This run uses the IHP SG13G2 PDK with a modified .lib file. The gates' delay, capacitance and power values were changed, so the results differ from those of the original IHP SG13G2. The other PDK files (.lef, .gds, wire RC) are unchanged.

**config.mk**
```make
export PLATFORM = ihp-sg13g2
export DESIGN_NAME = alu_seq_ctrl
export DESIGN_NICKNAME = d
export VERILOG_FILES = /design/src/rtl/alu_seq_ctrl.sv
export SDC_FILE = /design/constraint.sdc
export NUM_CORES = 1
export LEC_CHECK = 0
export BUFFER_PORTS_ARGS = -buffer_cell sg13g2_buf_2
export CORE_MARGIN = 20
export CORE_UTILIZATION = 40
export DETAILED_ROUTE_END_ITERATION = 16
export LIB_FILES = /design/modified/sg13g2_stdcell_typ_1p20V_25C.lib
export MAX_ROUTING_LAYER = Metal4
export PLACE_DENSITY = 0.57
export SETUP_SLACK_MARGIN = 0.02
export SYNTH_ARGS = -nofsm -noshare
export SYNTH_HDL_FRONTEND = slang
export SYNTH_SLANG_ARGS = --single-unit
export TNS_END_PERCENT = 20
```
**constraint.sdc**
```tcl
create_clock -name clk -period 3.4 [get_ports clk]
set_input_delay 0.17 -clock clk [delete_from_list [all_inputs] [get_ports clk]]
set_output_delay 0.17 -clock clk [all_outputs]
set_load 0.1 [all_outputs]
```
**src/rtl/alu_seq_ctrl.sv**
```systemverilog
// ALU control decoder with an iterative shift-add multiplier and restoring divider.
// Optional define ALU_MUL_EARLY_TERM_EN: finish a multiply once no multiplier bits remain.
module alu_seq_ctrl #(
  parameter int WIDTH    = 32,
  parameter int ALUSEL_W = 3
) (
  input  logic                clk,
  input  logic                rst_n,
  input  logic                valid_in,
  input  logic [2:0]          opcode,
  input  logic [1:0]          funct2,
  input  logic [1:0]          ALUOp,
  input  logic [WIDTH-1:0]    src_a,
  input  logic [WIDTH-1:0]    src_b,
  output logic [ALUSEL_W-1:0] alu_sel,
  output logic                illegal_op,
  output logic                stall,
  output logic                mc_done,
  output logic [WIDTH-1:0]    mc_result,
  output logic                div_zero
);

  localparam int CNT_W = $clog2(WIDTH + 1);

  localparam logic [ALUSEL_W-1:0] SEL_ADD  = ALUSEL_W'(0);
  localparam logic [ALUSEL_W-1:0] SEL_SUB  = ALUSEL_W'(1);
  localparam logic [ALUSEL_W-1:0] SEL_MUL  = ALUSEL_W'(2);
  localparam logic [ALUSEL_W-1:0] SEL_DIV  = ALUSEL_W'(3);
  localparam logic [ALUSEL_W-1:0] SEL_AND  = ALUSEL_W'(4);
  localparam logic [ALUSEL_W-1:0] SEL_OR   = ALUSEL_W'(5);
  localparam logic [ALUSEL_W-1:0] SEL_SLLI = ALUSEL_W'(6);
  localparam logic [ALUSEL_W-1:0] SEL_SRLI = ALUSEL_W'(7);

  localparam logic [1:0] S_IDLE = 2'd0;
  localparam logic [1:0] S_MUL  = 2'd1;
  localparam logic [1:0] S_DIV  = 2'd2;
  localparam logic [1:0] S_DONE = 2'd3;

  logic [3:0] key;
  logic       dec_ok;
  logic       mc_op;

  assign key = {ALUOp, funct2};

  always_comb begin
    alu_sel    = SEL_ADD;
    illegal_op = 1'b0;
    dec_ok     = 1'b1;
    case (opcode)
      3'b000: begin
        case (key)
          4'b1000: alu_sel = SEL_ADD;
          4'b1001: alu_sel = SEL_SUB;
          4'b1010: alu_sel = SEL_MUL;
          4'b1011: alu_sel = SEL_DIV;
          default: dec_ok = 1'b0;
        endcase
      end
      3'b001: begin
        case (key)
          4'b1000: alu_sel = SEL_AND;
          4'b1001: alu_sel = SEL_OR;
          4'b1010: alu_sel = SEL_SUB;
          default: dec_ok = 1'b0;
        endcase
      end
      3'b010: begin
        case (key)
          4'b0000: alu_sel = SEL_ADD;
          4'b0001: alu_sel = SEL_SLLI;
          4'b0010: alu_sel = SEL_SRLI;
          default: dec_ok = 1'b0;
        endcase
      end
      3'b011, 3'b100: alu_sel = SEL_ADD;
      default: dec_ok = 1'b0;
    endcase
    if (!dec_ok) begin
      alu_sel    = SEL_ADD;
      illegal_op = valid_in;
    end
  end

  assign mc_op = valid_in & (opcode == 3'b000) & ((key == 4'b1010) | (key == 4'b1011));

  // a_q: multiplicand, or dividend shifting out while quotient bits shift in.
  // b_q: multiplier or divisor.  acc_q: product or partial remainder.
  logic [1:0]       state_q, state_d;
  logic [CNT_W-1:0] cnt_q, cnt_d;
  logic [WIDTH-1:0] a_q, a_d;
  logic [WIDTH-1:0] b_q, b_d;
  logic [WIDTH-1:0] acc_q, acc_d;
  logic [WIDTH-1:0] res_q, res_d;
  logic             dz_q, dz_d;

  logic [WIDTH-1:0] acc_step;
  logic [WIDTH:0]   rem_sh;
  logic [WIDTH-1:0] rem_sub;
  logic             rem_ge;
  logic             mul_last;

  assign acc_step = acc_q + (b_q[0] ? a_q : '0);
  assign rem_sh   = {acc_q, a_q[WIDTH-1]};
  assign rem_ge   = rem_sh >= {1'b0, b_q};
  // Only used when rem_sh >= divisor, so the true difference fits in WIDTH bits.
  assign rem_sub  = rem_sh[WIDTH-1:0] - b_q;

`ifdef ALU_MUL_EARLY_TERM_EN
  assign mul_last = (cnt_q == CNT_W'(1)) || ((b_q >> 1) == '0);
`else
  assign mul_last = (cnt_q == CNT_W'(1));
`endif

  always_comb begin
    state_d = state_q;
    cnt_d   = cnt_q;
    a_d     = a_q;
    b_d     = b_q;
    acc_d   = acc_q;
    res_d   = res_q;
    dz_d    = dz_q;
    case (state_q)
      S_IDLE: begin
        if (mc_op) begin
          dz_d  = 1'b0;
          a_d   = src_a;
          b_d   = src_b;
          acc_d = '0;
          cnt_d = CNT_W'(WIDTH);
          if (!funct2[0]) begin
            state_d = S_MUL;
`ifdef ALU_MUL_EARLY_TERM_EN
            if (src_b == '0) begin
              state_d = S_DONE;
              res_d   = '0;
              cnt_d   = '0;
            end
`endif
          end else if (src_b == '0) begin
            state_d = S_DONE;
            res_d   = '1;
            dz_d    = 1'b1;
            cnt_d   = '0;
          end else begin
            state_d = S_DIV;
          end
        end
      end
      S_MUL: begin
        acc_d = acc_step;
        a_d   = a_q << 1;
        b_d   = b_q >> 1;
        cnt_d = cnt_q - CNT_W'(1);
        if (mul_last) begin
          state_d = S_DONE;
          res_d   = acc_step;
        end
      end
      S_DIV: begin
        acc_d = rem_ge ? rem_sub : rem_sh[WIDTH-1:0];
        a_d   = {a_q[WIDTH-2:0], rem_ge};
        cnt_d = cnt_q - CNT_W'(1);
        if (cnt_q == CNT_W'(1)) begin
          state_d = S_DONE;
          res_d   = {a_q[WIDTH-2:0], rem_ge};
        end
      end
      default: begin
        state_d = S_IDLE;
        cnt_d   = '0;
      end
    endcase
  end

  always_ff @(posedge clk or negedge rst_n) begin
    if (!rst_n) begin
      state_q <= S_IDLE;
      cnt_q   <= '0;
      a_q     <= '0;
      b_q     <= '0;
      acc_q   <= '0;
      res_q   <= '0;
      dz_q    <= 1'b0;
    end else begin
      state_q <= state_d;
      cnt_q   <= cnt_d;
      a_q     <= a_d;
      b_q     <= b_d;
      acc_q   <= acc_d;
      res_q   <= res_d;
      dz_q    <= dz_d;
    end
  end

  assign stall     = ((state_q == S_IDLE) & mc_op) | (state_q == S_MUL) | (state_q == S_DIV);
  assign mc_done   = (state_q == S_DONE);
  assign mc_result = res_q;
  assign div_zero  = dz_q;

endmodule

```
**ihp-sg13g2_excerpts/config.mk**
```make
# From ihp-sg13g2/config.mk (excerpt)
# A value set with ?= is a default, which the design's own settings replace.
export DONT_USE_CELLS += \
sg13g2_lgcp_1 \
sg13g2_sighold \
sg13g2_slgcp_1 \
sg13g2_dfrbp_2
export IO_PLACER_V ?= Metal2
export IO_PLACER_H ?= Metal3
export CORE_MARGIN ?= 17.5
export PLACE_DENSITY ?= 0.65
export MIN_ROUTING_LAYER    ?= Metal2
export MAX_ROUTING_LAYER    ?= Metal5
```
**ihp-sg13g2_excerpts/tech.lef**
```lef
# From ihp-sg13g2/lef/sg13g2_tech.lef (excerpt)
LAYER Metal1
  TYPE ROUTING ;
  DIRECTION HORIZONTAL ;
  PITCH 0.42 ;
  WIDTH 0.16 ;
END Metal1
LAYER Metal2
  TYPE ROUTING ;
  DIRECTION VERTICAL ;
  PITCH 0.48 ;
  WIDTH 0.20 ;
END Metal2
LAYER Metal3
  TYPE ROUTING ;
  DIRECTION HORIZONTAL ;
  PITCH 0.42 ;
  WIDTH 0.20 ;
END Metal3
LAYER Metal4
  TYPE ROUTING ;
  DIRECTION VERTICAL ;
  PITCH 0.48 ;
  WIDTH 0.20 ;
END Metal4
LAYER Metal5
  TYPE ROUTING ;
  DIRECTION HORIZONTAL ;
  PITCH 0.42 ;
  WIDTH 0.20 ;
END Metal5
# From ihp-sg13g2/lef/sg13g2_stdcell.lef (excerpt)
SITE CoreSite
  CLASS CORE ;
  SIZE 0.48 BY 3.78 ;
END CoreSite
```
**ihp-sg13g2_excerpts/setRC.tcl**
```tcl
# From ihp-sg13g2/setRC.tcl (excerpt)
# kohm/um and pF/um, for estimates until the routed wires are extracted.
set_layer_rc -layer Metal2 -resistance 2.53519E-03 -capacitance 1.69121E-04
set_layer_rc -layer Metal3 -resistance 1.54329E-03 -capacitance 1.82832E-04
set_layer_rc -layer Metal4 -resistance 6.31424E-04 -capacitance 1.66454E-04
set_layer_rc -layer Metal5 -resistance 6.84051E-04 -capacitance 8.57431E-05
set_wire_rc -signal -resistance 2.07259E-03 -capacitance 1.73072E-04
set_wire_rc -clock -resistance 2.48603E-03 -capacitance 1.44812E-04
```
**ihp-sg13g2_excerpts/modified/cells.lib**
```liberty
/* modified .lib: these are not the original PDK's values */
/* An excerpt, not the whole library; the values are the modified ones that the flow read. It holds,
   for a selection of cell families, the type with the most total area after synthesis. Some cells
   of the worst setup path after synthesis are included. Some of that path's arcs have their delay
   table, with only the index points near the path's slews and loads. Of an arc's conditions, only
   those that set its delay on the path are kept. The other tables are samples, cut to their first
   index points. Everything else is left out. */
/* /design/modified/sg13g2_stdcell_typ_1p20V_25C.lib (modified) */
library (sg13g2_stdcell_typ_1p20V_25C) {
  delay_model : table_lookup;
  capacitive_load_unit (1,pf);
  leakage_power_unit : "1pW";
  time_unit : "1ns";
  voltage_unit : "1V";
  nom_voltage : 1.2;
  power_lut_template (POWER_7x7ds1) {
    variable_1 : input_transition_time;
    variable_2 : total_output_net_capacitance;
  }
  lu_table_template (TIMING_DELAY_7x7ds1) {
    variable_1 : input_net_transition;
    variable_2 : total_output_net_capacitance;
  }
  power_lut_template (passive_POWER_7x1ds1) {
    variable_1 : input_transition_time;
  }
  cell (sg13g2_a21oi_1) {
    area : 9.072;
    cell_leakage_power : 136.228;
    pin (Y) {
      direction : "output";
      function : "!((A1*A2)+B1)";
      max_capacitance : 0.3;
      internal_power () {
        related_pin : "B1";
        rise_power (POWER_7x7ds1) {
          index_1 ("0.0186, 0.0966");
          index_2 ("0.001, 0.0234");
          values ( \
            "0.00271188, 0.00325296", \
            "0.00264, 0.00295201" \
          );
        }
      }
    }
    pin (A1) {
      direction : "input";
      capacitance : 0.00198919;
    }
    pin (A2) {
      direction : "input";
      capacitance : 0.00201266;
    }
    pin (B1) {
      direction : "input";
      capacitance : 0.00189967;
    }
  }
  cell (sg13g2_a221oi_1) {
    area : 14.5152;
    pin (Y) {
      direction : "output";
      function : "!((A1*A2)+(B1*B2)+C1)";
      max_capacitance : 0.3;
      timing () {
        related_pin : "B2";
        timing_sense : negative_unate;
        timing_type : combinational;
        when : "(A1 * !A2 * B1 * !C1)";
        cell_rise (TIMING_DELAY_7x7ds1) {
          index_1 ("0.0186, 0.0966, 0.174");
          index_2 ("0.001, 0.0234");
          values ( \
            "0.126656, 0.362142", \
            "0.160795, 0.398356", \
            "0.185837, 0.429922" \
          );
        }
      }
    }
    pin (A1) {
      direction : "input";
      capacitance : 0.00195792;
    }
    pin (A2) {
      direction : "input";
      capacitance : 0.00198163;
    }
    pin (B1) {
      direction : "input";
      capacitance : 0.00193019;
    }
    pin (B2) {
      direction : "input";
      capacitance : 0.00199359;
    }
    pin (C1) {
      direction : "input";
      capacitance : 0.00188489;
    }
  }
  cell (sg13g2_and2_1) {
    area : 9.072;
    cell_leakage_power : 304.118;
    pin (X) {
      direction : "output";
      function : "(A*B)";
      max_capacitance : 0.3;
      timing () {
        related_pin : "A";
        timing_sense : positive_unate;
        timing_type : combinational;
        cell_rise (TIMING_DELAY_7x7ds1) {
          index_1 ("0.0186, 0.0966, 0.174");
          index_2 ("0.001, 0.0234");
          values ( \
            "0.078894, 0.160748", \
            "0.1172, 0.200212", \
            "0.142337, 0.226332" \
          );
        }
      }
    }
    pin (A) {
      direction : "input";
      capacitance : 0.00193235;
    }
    pin (B) {
      direction : "input";
      capacitance : 0.00192745;
    }
  }
  cell (sg13g2_buf_1) {
    area : 7.2576;
    cell_leakage_power : 173.198;
    pin (X) {
      direction : "output";
      function : "A";
      max_capacitance : 0.3;
    }
    pin (A) {
      direction : "input";
      capacitance : 0.00194652;
    }
  }
  cell (sg13g2_buf_4) {
    area : 14.5152;
    pin (X) {
      direction : "output";
      function : "A";
      max_capacitance : 1.2;
      timing () {
        related_pin : "A";
        timing_sense : positive_unate;
        timing_type : combinational;
        cell_rise (TIMING_DELAY_7x7ds1) {
          index_1 ("0.0186, 0.0966, 0.174");
          index_2 ("0.001, 0.0936");
          values ( \
            "0.128261, 0.265114", \
            "0.203737, 0.342731", \
            "0.257145, 0.400615" \
          );
        }
      }
    }
    pin (A) {
      direction : "input";
      capacitance : 0.00318385;
    }
  }
  cell (sg13g2_dfrbpq_1) {
    area : 48.9888;
    cell_leakage_power : 1240.55;
    pin (Q) {
      direction : "output";
      function : "IQ";
      max_capacitance : 0.3;
      timing () {
        related_pin : "CLK";
        timing_sense : non_unate;
        timing_type : rising_edge;
        cell_rise (TIMING_DELAY_7x7ds1) {
          index_1 ("0.0186, 0.0966");
          index_2 ("0.001, 0.0234");
          values ( \
            "0.236031, 0.33455", \
            "0.292763, 0.39215" \
          );
        }
      }
    }
    pin (CLK) {
      direction : "input";
      capacitance : 0.00265889;
      internal_power () {
        rise_power (passive_POWER_7x1ds1) {
          index_1 ("0.0186, 0.0966");
          values ( \
            "0.0134771, 0.0130058" \
          );
        }
      }
    }
    pin (D) {
      direction : "input";
      capacitance : 0.00136284;
    }
    pin (RESET_B) {
      direction : "input";
      capacitance : 0.00488319;
    }
    ff (IQ,IQN) {
      clear : "RESET_B'";
      clocked_on : "CLK";
      next_state : "D";
    }
  }
  cell (sg13g2_inv_1) {
    area : 5.4432;
    cell_leakage_power : 119.706;
    pin (Y) {
      direction : "output";
      function : "!(A)";
      max_capacitance : 0.3;
      timing () {
        related_pin : "A";
        timing_sense : negative_unate;
        timing_type : combinational;
        cell_rise (TIMING_DELAY_7x7ds1) {
          index_1 ("0.0186, 0.0966, 0.174");
          index_2 ("0.001, 0.0234");
          values ( \
            "0.034343, 0.141778", \
            "0.0665218, 0.212723", \
            "0.082597, 0.26892" \
          );
        }
      }
    }
    pin (A) {
      direction : "input";
      capacitance : 0.00232263;
    }
  }
  cell (sg13g2_mux2_1) {
    area : 18.144;
    cell_leakage_power : 273.436;
    pin (X) {
      direction : "output";
      function : "(!S*A0)+(S*A1)";
      max_capacitance : 0.3;
      timing () {
        related_pin : "A0";
        timing_sense : positive_unate;
        timing_type : combinational;
        cell_rise (TIMING_DELAY_7x7ds1) {
          index_1 ("0.0186, 0.0966");
          index_2 ("0.001, 0.0234, 0.039");
          values ( \
            "0.0902045, 0.170837, 0.221519", \
            "0.130753, 0.211765, 0.262558" \
          );
        }
      }
    }
    pin (A0) {
      direction : "input";
      capacitance : 0.00269713;
    }
    pin (A1) {
      direction : "input";
      capacitance : 0.00279807;
    }
    pin (S) {
      direction : "input";
      capacitance : 0.0048988;
    }
  }
  cell (sg13g2_nand2_1) {
    area : 7.2576;
    cell_leakage_power : 178.74;
    pin (Y) {
      direction : "output";
      function : "!(A*B)";
      max_capacitance : 0.3;
    }
    pin (A) {
      direction : "input";
      capacitance : 0.00236646;
    }
    pin (B) {
      direction : "input";
      capacitance : 0.00244206;
    }
  }
  cell (sg13g2_nand4_1) {
    area : 10.8864;
    pin (Y) {
      direction : "output";
      function : "!(A*B*C*D)";
      max_capacitance : 0.3;
      timing () {
        related_pin : "D";
        timing_sense : negative_unate;
        timing_type : combinational;
        cell_fall (TIMING_DELAY_7x7ds1) {
          index_1 ("0.0186, 0.0966");
          index_2 ("0.001, 0.0234, 0.039");
          values ( \
            "0.141855, 0.446122, 0.655681", \
            "0.186038, 0.495874, 0.70605" \
          );
        }
      }
    }
    pin (A) {
      direction : "input";
      capacitance : 0.00235424;
    }
    pin (B) {
      direction : "input";
      capacitance : 0.00246848;
    }
    pin (C) {
      direction : "input";
      capacitance : 0.00248384;
    }
    pin (D) {
      direction : "input";
      capacitance : 0.00245946;
    }
  }
  cell (sg13g2_nor2_1) {
    area : 7.2576;
    cell_leakage_power : 116.093;
    pin (Y) {
      direction : "output";
      function : "!(A+B)";
      max_capacitance : 0.3;
    }
    pin (A) {
      direction : "input";
      capacitance : 0.00255417;
    }
    pin (B) {
      direction : "input";
      capacitance : 0.00245201;
    }
  }
  cell (sg13g2_nor4_2) {
    area : 21.7728;
    pin (Y) {
      direction : "output";
      function : "!(A+B+C+D)";
      max_capacitance : 0.6;
      timing () {
        related_pin : "D";
        timing_sense : negative_unate;
        timing_type : combinational;
        cell_rise (TIMING_DELAY_7x7ds1) {
          index_1 ("0.174, 0.3294");
          index_2 ("0.001, 0.0468");
          values ( \
            "0.125292, 0.471403", \
            "0.155291, 0.540468" \
          );
        }
      }
    }
    pin (A) {
      direction : "input";
      capacitance : 0.00483746;
    }
    pin (B) {
      direction : "input";
      capacitance : 0.00480241;
    }
    pin (C) {
      direction : "input";
      capacitance : 0.00476453;
    }
    pin (D) {
      direction : "input";
      capacitance : 0.00464853;
    }
  }
  cell (sg13g2_o21ai_1) {
    area : 9.072;
    cell_leakage_power : 192.493;
    pin (Y) {
      direction : "output";
      function : "!((A1+A2)*B1)";
      max_capacitance : 0.3;
      timing () {
        related_pin : "A1";
        timing_sense : negative_unate;
        timing_type : combinational;
        cell_fall (TIMING_DELAY_7x7ds1) {
          index_1 ("0.0966, 0.174");
          index_2 ("0.001, 0.0234");
          values ( \
            "0.103961, 0.250708", \
            "0.127638, 0.292943" \
          );
        }
      }
      internal_power () {
        related_pin : "B1";
        rise_power (POWER_7x7ds1) {
          index_1 ("0.0186, 0.0966, 0.174");
          index_2 ("0.001, 0.0234, 0.039");
          values ( \
            "0.00234755, 0.00305944, 0.00304888", \
            "0.00213496, 0.00273227, 0.00278629", \
            "0.00234049, 0.00253175, 0.00272076" \
          );
        }
      }
    }
    pin (A1) {
      direction : "input";
      capacitance : 0.00306811;
    }
    pin (A2) {
      direction : "input";
      capacitance : 0.00303995;
    }
    pin (B1) {
      direction : "input";
      capacitance : 0.00292076;
    }
  }
  cell (sg13g2_or2_1) {
    area : 9.072;
    cell_leakage_power : 148.215;
    pin (X) {
      direction : "output";
      function : "(A+B)";
      max_capacitance : 0.3;
      timing () {
        related_pin : "A";
        timing_sense : positive_unate;
        timing_type : combinational;
        cell_rise (TIMING_DELAY_7x7ds1) {
          index_1 ("0.0186, 0.0966");
          index_2 ("0.001, 0.0234, 0.039");
          values ( \
            "0.060876, 0.132128, 0.179036", \
            "0.101013, 0.17283, 0.219795" \
          );
        }
      }
    }
    pin (A) {
      direction : "input";
      capacitance : 0.0017775;
    }
    pin (B) {
      direction : "input";
      capacitance : 0.00165393;
    }
  }
  cell (sg13g2_xnor2_1) {
    area : 14.5152;
    cell_leakage_power : 453.807;
    pin (Y) {
      direction : "output";
      function : "!(A^B)";
      max_capacitance : 0.3;
      timing () {
        related_pin : "B";
        timing_sense : non_unate;
        timing_type : combinational;
        cell_fall (TIMING_DELAY_7x7ds1) {
          index_1 ("0.0186, 0.0966, 0.174");
          index_2 ("0.001, 0.0234");
          values ( \
            "0.0663337, 0.217905", \
            "0.107374, 0.275972", \
            "0.132483, 0.325444" \
          );
        }
      }
    }
    pin (A) {
      direction : "input";
      capacitance : 0.00427256;
    }
    pin (B) {
      direction : "input";
      capacitance : 0.00386712;
    }
  }
}
```
Results with the modified .lib:
== Yosys cells after proc, flatten, opt, wreduce, memory -nomap -nowiden ==
Index checks and enable logic that the tools add are counted.
Storage, ports and cells
  output and inout port bits: 39
  logic and storage cells: 88
  RAM bits: 0
  memory bits (read-only): 0
  bits of input ports: 74
  memories kept: 0
  bits in latches: 0
  bits in registers: 137
Operators by class
  multiplexer cells: 35
  equality and inequality tests: 20
  bitwise operators: 6
  shift operators: 0
  reduce and logical (&&, ||, !) cells: 16
  div/mod/pow operators: 0
  add/sub/neg operators: 3
  multipliers: 0
  $lt $le $gt $ge: 1
Operators with widths (number)
  $mux 32: 10
  $pmux 32 s3: 3
  $pmux 32 s2: 1
  $ge 33x32->1: 1
  $add 32x32->32: 1
  $logic_not 32->1: 1
  $sub 32x32->32: 1
  $mux 6: 3
  $pmux 3 s3: 2
  $eq 4x4->1 const B: 4
  $pmux 6 s2: 1
  $ne 2x2->1 const B: 5
  $reduce_and 2->1: 4
  $mux 1: 7
  $eq 3x2->1 const B: 2
  $eq 6x1->1 const B: 1
  $mux 2: 3
  $pmux 2 s3: 1
  $pmux 3 s2: 1
  $reduce_and 6->1: 1
  $reduce_or 3->1: 2
  $sub 6x1->6 const B: 1
  $eq 2x2->1 const B: 2
  $eq 4x1->1 const B: 1
  17 further kinds: 22

== Depth between registers and ports, before layout ==
  depth in word-level cells: 6
  depth in mapped cells: 19
  depth with buffers taken out: 12

== Least setup slack after synthesis ==
Ideal clock, no wire load.
  path kind: flip-flop to flip-flop
  start point: reg b_q[0]
  end point: reg res_q[31], in the netlist mc_result[31]
  buffers on the path: 7
  setup slack: 0.107 ns
  setup time: 0.217 ns
  stages on the path, launching flop included: 20
  arrival time: 3.076 ns
  cells stage by stage: dfrbpq_1 buf_8 buf_16 nand2_2 a221oi_1 buf_2 nand4_1 nor4_2 o21ai_1 nand3_1 buf_4 a21o_2 buf_8 a21o_2 buf_8 nand2_2 buf_8 a221oi_1 xnor2_1 a221oi_1
On the way
  longest elaborated chain between the ends: 4
RTL lines
  from (decl): line 91  | logic [WIDTH-1:0] b_q, b_d;
  from (signal assigned): line 180  | b_q <= '0;
  from (signal assigned): line 188  | b_q <= b_d;
  $mux 32: line 102  | assign acc_step = acc_q + (b_q[0] ? a_q : '0);
  $add 32x32->32: line 102
  $mux 32: line 154  | if (mul_last) begin
  $pmux 32 s3: line 122  | case (state_q)
  to (signal assigned): line 190  | res_q <= res_d;
  to (decl): line 93  | logic [WIDTH-1:0] res_q, res_d;
Every way passes these cells. The select of a mux whose other input is x is not followed.
A chain may end at the register's enable or synchronous reset.

== Worst setup path after layout ==
  start point: reg b_q[0]
  end point: reg res_q[28], in the netlist mc_result[28]
The elaborated chain is that of the path after synthesis.

== Use of the excerpt's cells after synthesis ==
Cells by type
  dfrbpq_1: number 137, total area 6711.5 sq um
  o21ai_1: number 190, total area 1723.7 sq um
  a21oi_1: number 136, total area 1233.8 sq um
  nand2_1: number 165, total area 1197.5 sq um
  xnor2_1: number 80, total area 1161.2 sq um
  nor2_1: number 150, total area 1088.6 sq um
  buf_1: number 136, total area 987.0 sq um
  a221oi_1: number 36, total area 522.5 sq um
  mux2_1: number 28, total area 508.0 sq um
  buf_4: number 33, total area 479.0 sq um
  inv_1: number 76, total area 413.7 sq um
  and2_1: number 45, total area 408.2 sq um
  nand4_1: number 22, total area 239.5 sq um
  or2_1: number 20, total area 181.4 sq um
  nor4_2: number 4, total area 87.1 sq um
  other types (25): number 452, total area 5298.1 sq um
  all cells: number 1710, total area 22241.0 sq um

== Worst setup path after synthesis, arc by arc ==
Ideal clock, no wire load.
Start of the path
  path kind: flip-flop to flip-flop
  clock arrival at the launching flip-flop: 0.0000 ns
Arcs
  dfrbpq_1: arc CLK -> Q, edges rise -> rise, slew at the input 0.0000 ns, fanout 1, output load 0.0075 pF, cell delay 0.2510 ns
  buf_8: arc A -> X, edges rise -> rise, slew at the input 0.0635 ns, fanout 3, output load 0.0187 pF, cell delay 0.1532 ns
  buf_16: arc A -> X, edges rise -> rise, slew at the input 0.0452 ns, fanout 10, output load 0.0455 pF, cell delay 0.1406 ns
  nand2_2: arc B -> Y, edges rise -> fall, slew at the input 0.0478 ns, fanout 2, output load 0.0058 pF, cell delay 0.0914 ns
  a221oi_1: arc A2 -> Y, edges fall -> rise, slew at the input 0.0671 ns, fanout 1, output load 0.0023 pF, cell delay 0.1758 ns
  buf_2: arc A -> X, edges rise -> rise, slew at the input 0.1177 ns, fanout 3, output load 0.0076 pF, cell delay 0.2000 ns
  nand4_1: arc D -> Y, edges rise -> fall, slew at the input 0.0580 ns, fanout 1, output load 0.0045 pF, cell delay 0.2121 ns
  nor4_2: arc D -> Y, edges fall -> rise, slew at the input 0.1764 ns, fanout 2, output load 0.0049 pF, cell delay 0.1555 ns
  o21ai_1: arc A1 -> Y, edges rise -> fall, slew at the input 0.1472 ns, fanout 2, output load 0.0042 pF, cell delay 0.1423 ns
  nand3_1: arc C -> Y, edges fall -> rise, slew at the input 0.0834 ns, fanout 1, output load 0.0033 pF, cell delay 0.1102 ns
  buf_4: arc A -> X, edges rise -> rise, slew at the input 0.0786 ns, fanout 5, output load 0.0127 pF, cell delay 0.2039 ns
  a21o_2: arc A1 -> X, edges rise -> rise, slew at the input 0.0591 ns, fanout 1, output load 0.0075 pF, cell delay 0.1380 ns
  buf_8: arc A -> X, edges rise -> rise, slew at the input 0.0409 ns, fanout 3, output load 0.0093 pF, cell delay 0.1266 ns
  a21o_2: arc B1 -> X, edges rise -> rise, slew at the input 0.0351 ns, fanout 1, output load 0.0075 pF, cell delay 0.0873 ns
  buf_8: arc A -> X, edges rise -> rise, slew at the input 0.0416 ns, fanout 3, output load 0.0090 pF, cell delay 0.1269 ns
  nand2_2: arc A -> Y, edges rise -> fall, slew at the input 0.0349 ns, fanout 1, output load 0.0072 pF, cell delay 0.0794 ns
  buf_8: arc A -> X, edges fall -> fall, slew at the input 0.0907 ns, fanout 6, output load 0.0151 pF, cell delay 0.1854 ns
  a221oi_1: arc B2 -> Y, edges fall -> rise, slew at the input 0.0430 ns, fanout 1, output load 0.0039 pF, cell delay 0.1678 ns
  xnor2_1: arc B -> Y, edges rise -> fall, slew at the input 0.1404 ns, fanout 2, output load 0.0048 pF, cell delay 0.1527 ns
  a221oi_1: arc A2 -> Y, edges fall -> rise, slew at the input 0.0894 ns, fanout 1, output load 0.0014 pF, cell delay 0.1761 ns
End of the path
  arrival time: 3.0759 ns
  data required time: 3.1830 ns
  setup slack: 0.1071 ns

Results with the modified .lib:
==> metrics.csv <==
stage,metric,value,unit
sta,Slew @ Worst Pin,0.497,ns
die,Tapcells,0,
drt,number of detailed-route iterations in the first pass,4,
worst_setup_path,"Slowest-stage cell, CP",dfrbpq_2,
logic_synthesis,Synth top area share,30.2,%
worst_setup_path,crit path cell chain,buf_8 -> buf_2 -> buf_2 -> a21oi_2 -> nor4_1 -> a221oi_1 -> nor2_2 -> a22oi_1 -> nand3_1 -> nand4_1 -> nand3_1 -> buf_1 -> xor2_1 -> xnor2_1 -> a221oi_1 -> a21o_1,
power_and_ir_drop,PD cells,626,nW/um2
clock_network,TritonCTS clock tree,built,
sta,min cycle time layout,3.53,ns
drt,initial DRC count,771,
die,Die X-Extent,276,um
grt,largest net degree at the start of global routing,17,
placement,dpl ws,-0.247,ns
sta,total negative slack,-0.432,ns
drt,routed length per instance,28.8,um
power_and_ir_drop,total power,16.5,mW
hold_path,type of the most critical hold path,in2reg,
clock_network,Root Buffer,buf_8,
logic_synthesis,"top cells by area, synth","dfrbpq_1, o21ai_1, a21oi_1",
grt,Metal3 Usage GRT,15.4,%
logic_synthesis,post-synth cell types,40,
drt,drt drc,0,
logic_synthesis,synthesis-stage register bit count,137,
clock_network,CTS sink count,137,
job,max cap viols,0,
sta,Final Setup Violations,6,
final_layout,FILL cells,3370,
placement,placed cell areas,23200,um2
logic_synthesis,most frequent cells after synthesis,"o21ai_1, nand2_1, nor2_1",
drt,Vias/cell,6.34,
worst_setup_path,Startpoint Class,flop,
logic_synthesis,Gate Count Post-Synth,1710,
sta,final worst slack,-0.133,ns
drt,via count,13100,
power_and_ir_drop,Leakage,3610,nW
logic_synthesis,Mapped Area,22200,um2
logic_synthesis,synth warn,1,
final_layout,Final Instance Area,26300,um2
drt,WL final,59300,um
worst_setup_path,Crit. End Element,flop,
grt,vias in the first global route,12900,
clock_network,worst skew pair latency,0.74,ns
clock_network,clock slew seen by the registers of the worst setup and hold paths,0.05,ns
worst_setup_path,Critical Path AT,4.09,ns
logic_synthesis,Mapped Nets,1784,
grt,initial antenna violation count,0,
die,io pins,113,
die,Initial Utilization,41.0,%
placement,HPWL Detailed,47800,um
logic_synthesis,Synth Flop Type,dfrbpq_1,
die,Placement Rows,61,
logic_synthesis,cell taking the most area after synthesis,dfrbpq_1,
clock_network,maximum clock path buffer count,3,
sta,f_max,283,MHz
placement,input/output buffers,112,
logic_synthesis,most numerous cell in the Yosys netlist,o21ai_1,
grt,GR Overflow Total,0,
clock_network,CTS Buf Count,49,
final_layout,Layout area overhead,18.2,%
die,die height,276,um
placement,GP Congestion,0.632,
run_status,run status,"complete, but fails checks",
sta,unrepaired setup endpoints after global routing,true,
sta,Setup Skew,0.0291,ns
worst_setup_path,"critical path fanouts, max",7,
grt,gr usage total,13.9,%
grt,grt Metal2 use,25.4,%
power_and_ir_drop,maximum vdd ir drop,22.4,mV
drt,ANT nets after route,0,
final_layout,antenna cells,0,
logic_synthesis,Mapped Avg Cell Area,13.0,um2
worst_setup_path,slowest cell delay on critical path,0.34,ns
grt,global-route wire length before repair,90000,um
final_layout,final net count,2127,
sta,max-slew violations,0,
logic_synthesis,sequential share of the synthesized area,30.2,%
run_status,failing checks,"max-fanout violations, negative setup slack",
worst_setup_path,critical path class,reg2reg,
worst_setup_path,"Req. time, crit path",3.95,ns
die,Placeable Area,54200,um2
sta,final count of hold timing violations,0,
sta,max-fanout violation count,1,
clock_network,htree depth,5,
sta,final period utilization,104,%
final_layout,final core occ,48.5,%
sta,normalized max-slew margin,80.2,%
final_layout,fraction of layout cells with a size suffix above 1,13.0,%
die,Die ar.,76100,um2
grt,busiest grt layer,Metal2,
grt,GR Util Metal4,0.573,%
critical path: cells and delay by family (launching register included):
| family | cells | cell delay [ns] |
|---|---|---|
| AO/OA/AOI/OAI | 5 | 0.89 |
| XOR/XNOR | 2 | 0.42 |
| buffers and inverters | 4 | 0.79 |
| flip-flops | 1 | 0.34 |
| AND/OR/NAND/NOR | 5 | 0.94 |
cell usage in the layout, fill, tap and decap left out, types with 46 or more instances in the layout:
cell type and n:
buf_1 300, o21ai_1 190, nand2_1 163, nor2_1 147, buf_2 146, a21oi_1 136
dfrbpq_1 129, xnor2_1 80, inv_1 76, dlygate4sd3_1 65, nor3_1 58, nand3_1 51
a22oi_1 46, buf_8 46
per-stage QoR:
step | hold WS [ns] | cells
2_1_floorplan | 0.316 | 1710
3_3_place_gp | 0.419 | 1921
3_5_place_dp | 0.423 | 1921
4_1_cts | 0.0355 | 2051
5_1_grt | 0.0656 | 2060
6_report | 0.110 | 2060
cell type report:
| cell class | instances | area [um2] | area share, % |
|---|---|---|---|
| inverter | 81 | 450 | 1.71 |
| sequential | 137 | 6730 | 25.6 |
| clock buffer | 58 | 1630 | 6.22 |
| multi-input combinational | 1259 | 12600 | 47.9 |
| timing repair buffer | 525 | 4880 | 18.6 |
repair_timing:
item / CTS / global route
setup endpoints to repair: 30 / 49
hold buffers: 64 / 1
pin swaps: 22 / 39
setup buffers: 8 / 8
gates resized for setup: 15 / 43
gates cloned: 0 / 0
endpoints found under the hold margin: 64 / 2
flip-flops by register name (all words and copies together) (netlist names):
| register | cells |
|---|---|
| b_q | 32 |
| div_zero | 1 |
| acc_q | 32 |
| cnt_q | 6 |
| a_q | 32 |
| state_q | 2 |
| mc_result | 32 |
report_power, final:
group	switching (mW)	internal, mW	total (mW)
clock	0.619	2.41	3.03
sequential	0.549	4.12	4.67
combinational	4.19	4.57	8.76
total	5.36	11.1	16.5
per-layer routing:
layer / up-vias / wire length (um)
Metal4: 0 / 3230
Metal2: 6047 / 30900
Metal3: 426 / 25200
Metal1: 6595 / -
Metal5: - / 0
cells by family (layout without fill, tap and decap cells):
| logic type | after synthesis | count (layout) | synth area share, % |
|---|---|---|---|
| xor+xnor | 109 | 109 | 7.11 |
| flops | 137 | 137 | 30.2 |
| simple gates | 665 | 665 | 26.1 |
| mux | 28 | 28 | 2.28 |
| compound gates | 457 | 457 | 20.7 |
| buf+inv | 314 | 664 | 13.6 |
worst paths after layout:
check	from	to	slack, ns	depth (start not counted)
worst min-delay path	valid_in	b_q[31]	0.11	6
worst max register to register	b_q[0]	mc_result[28]	-0.13	16
min in group asynchronous	rst_n	a_q[28]	0.32	2
worst max-delay path	b_q[0]	mc_result[28]	-0.13	16
max in group asynchronous	rst_n	mc_result[1]	2.09	4
worst min register to register	mc_result[5]	mc_result[5]	0.44	1
Note: power is estimated with default switching activity, not from simulation.
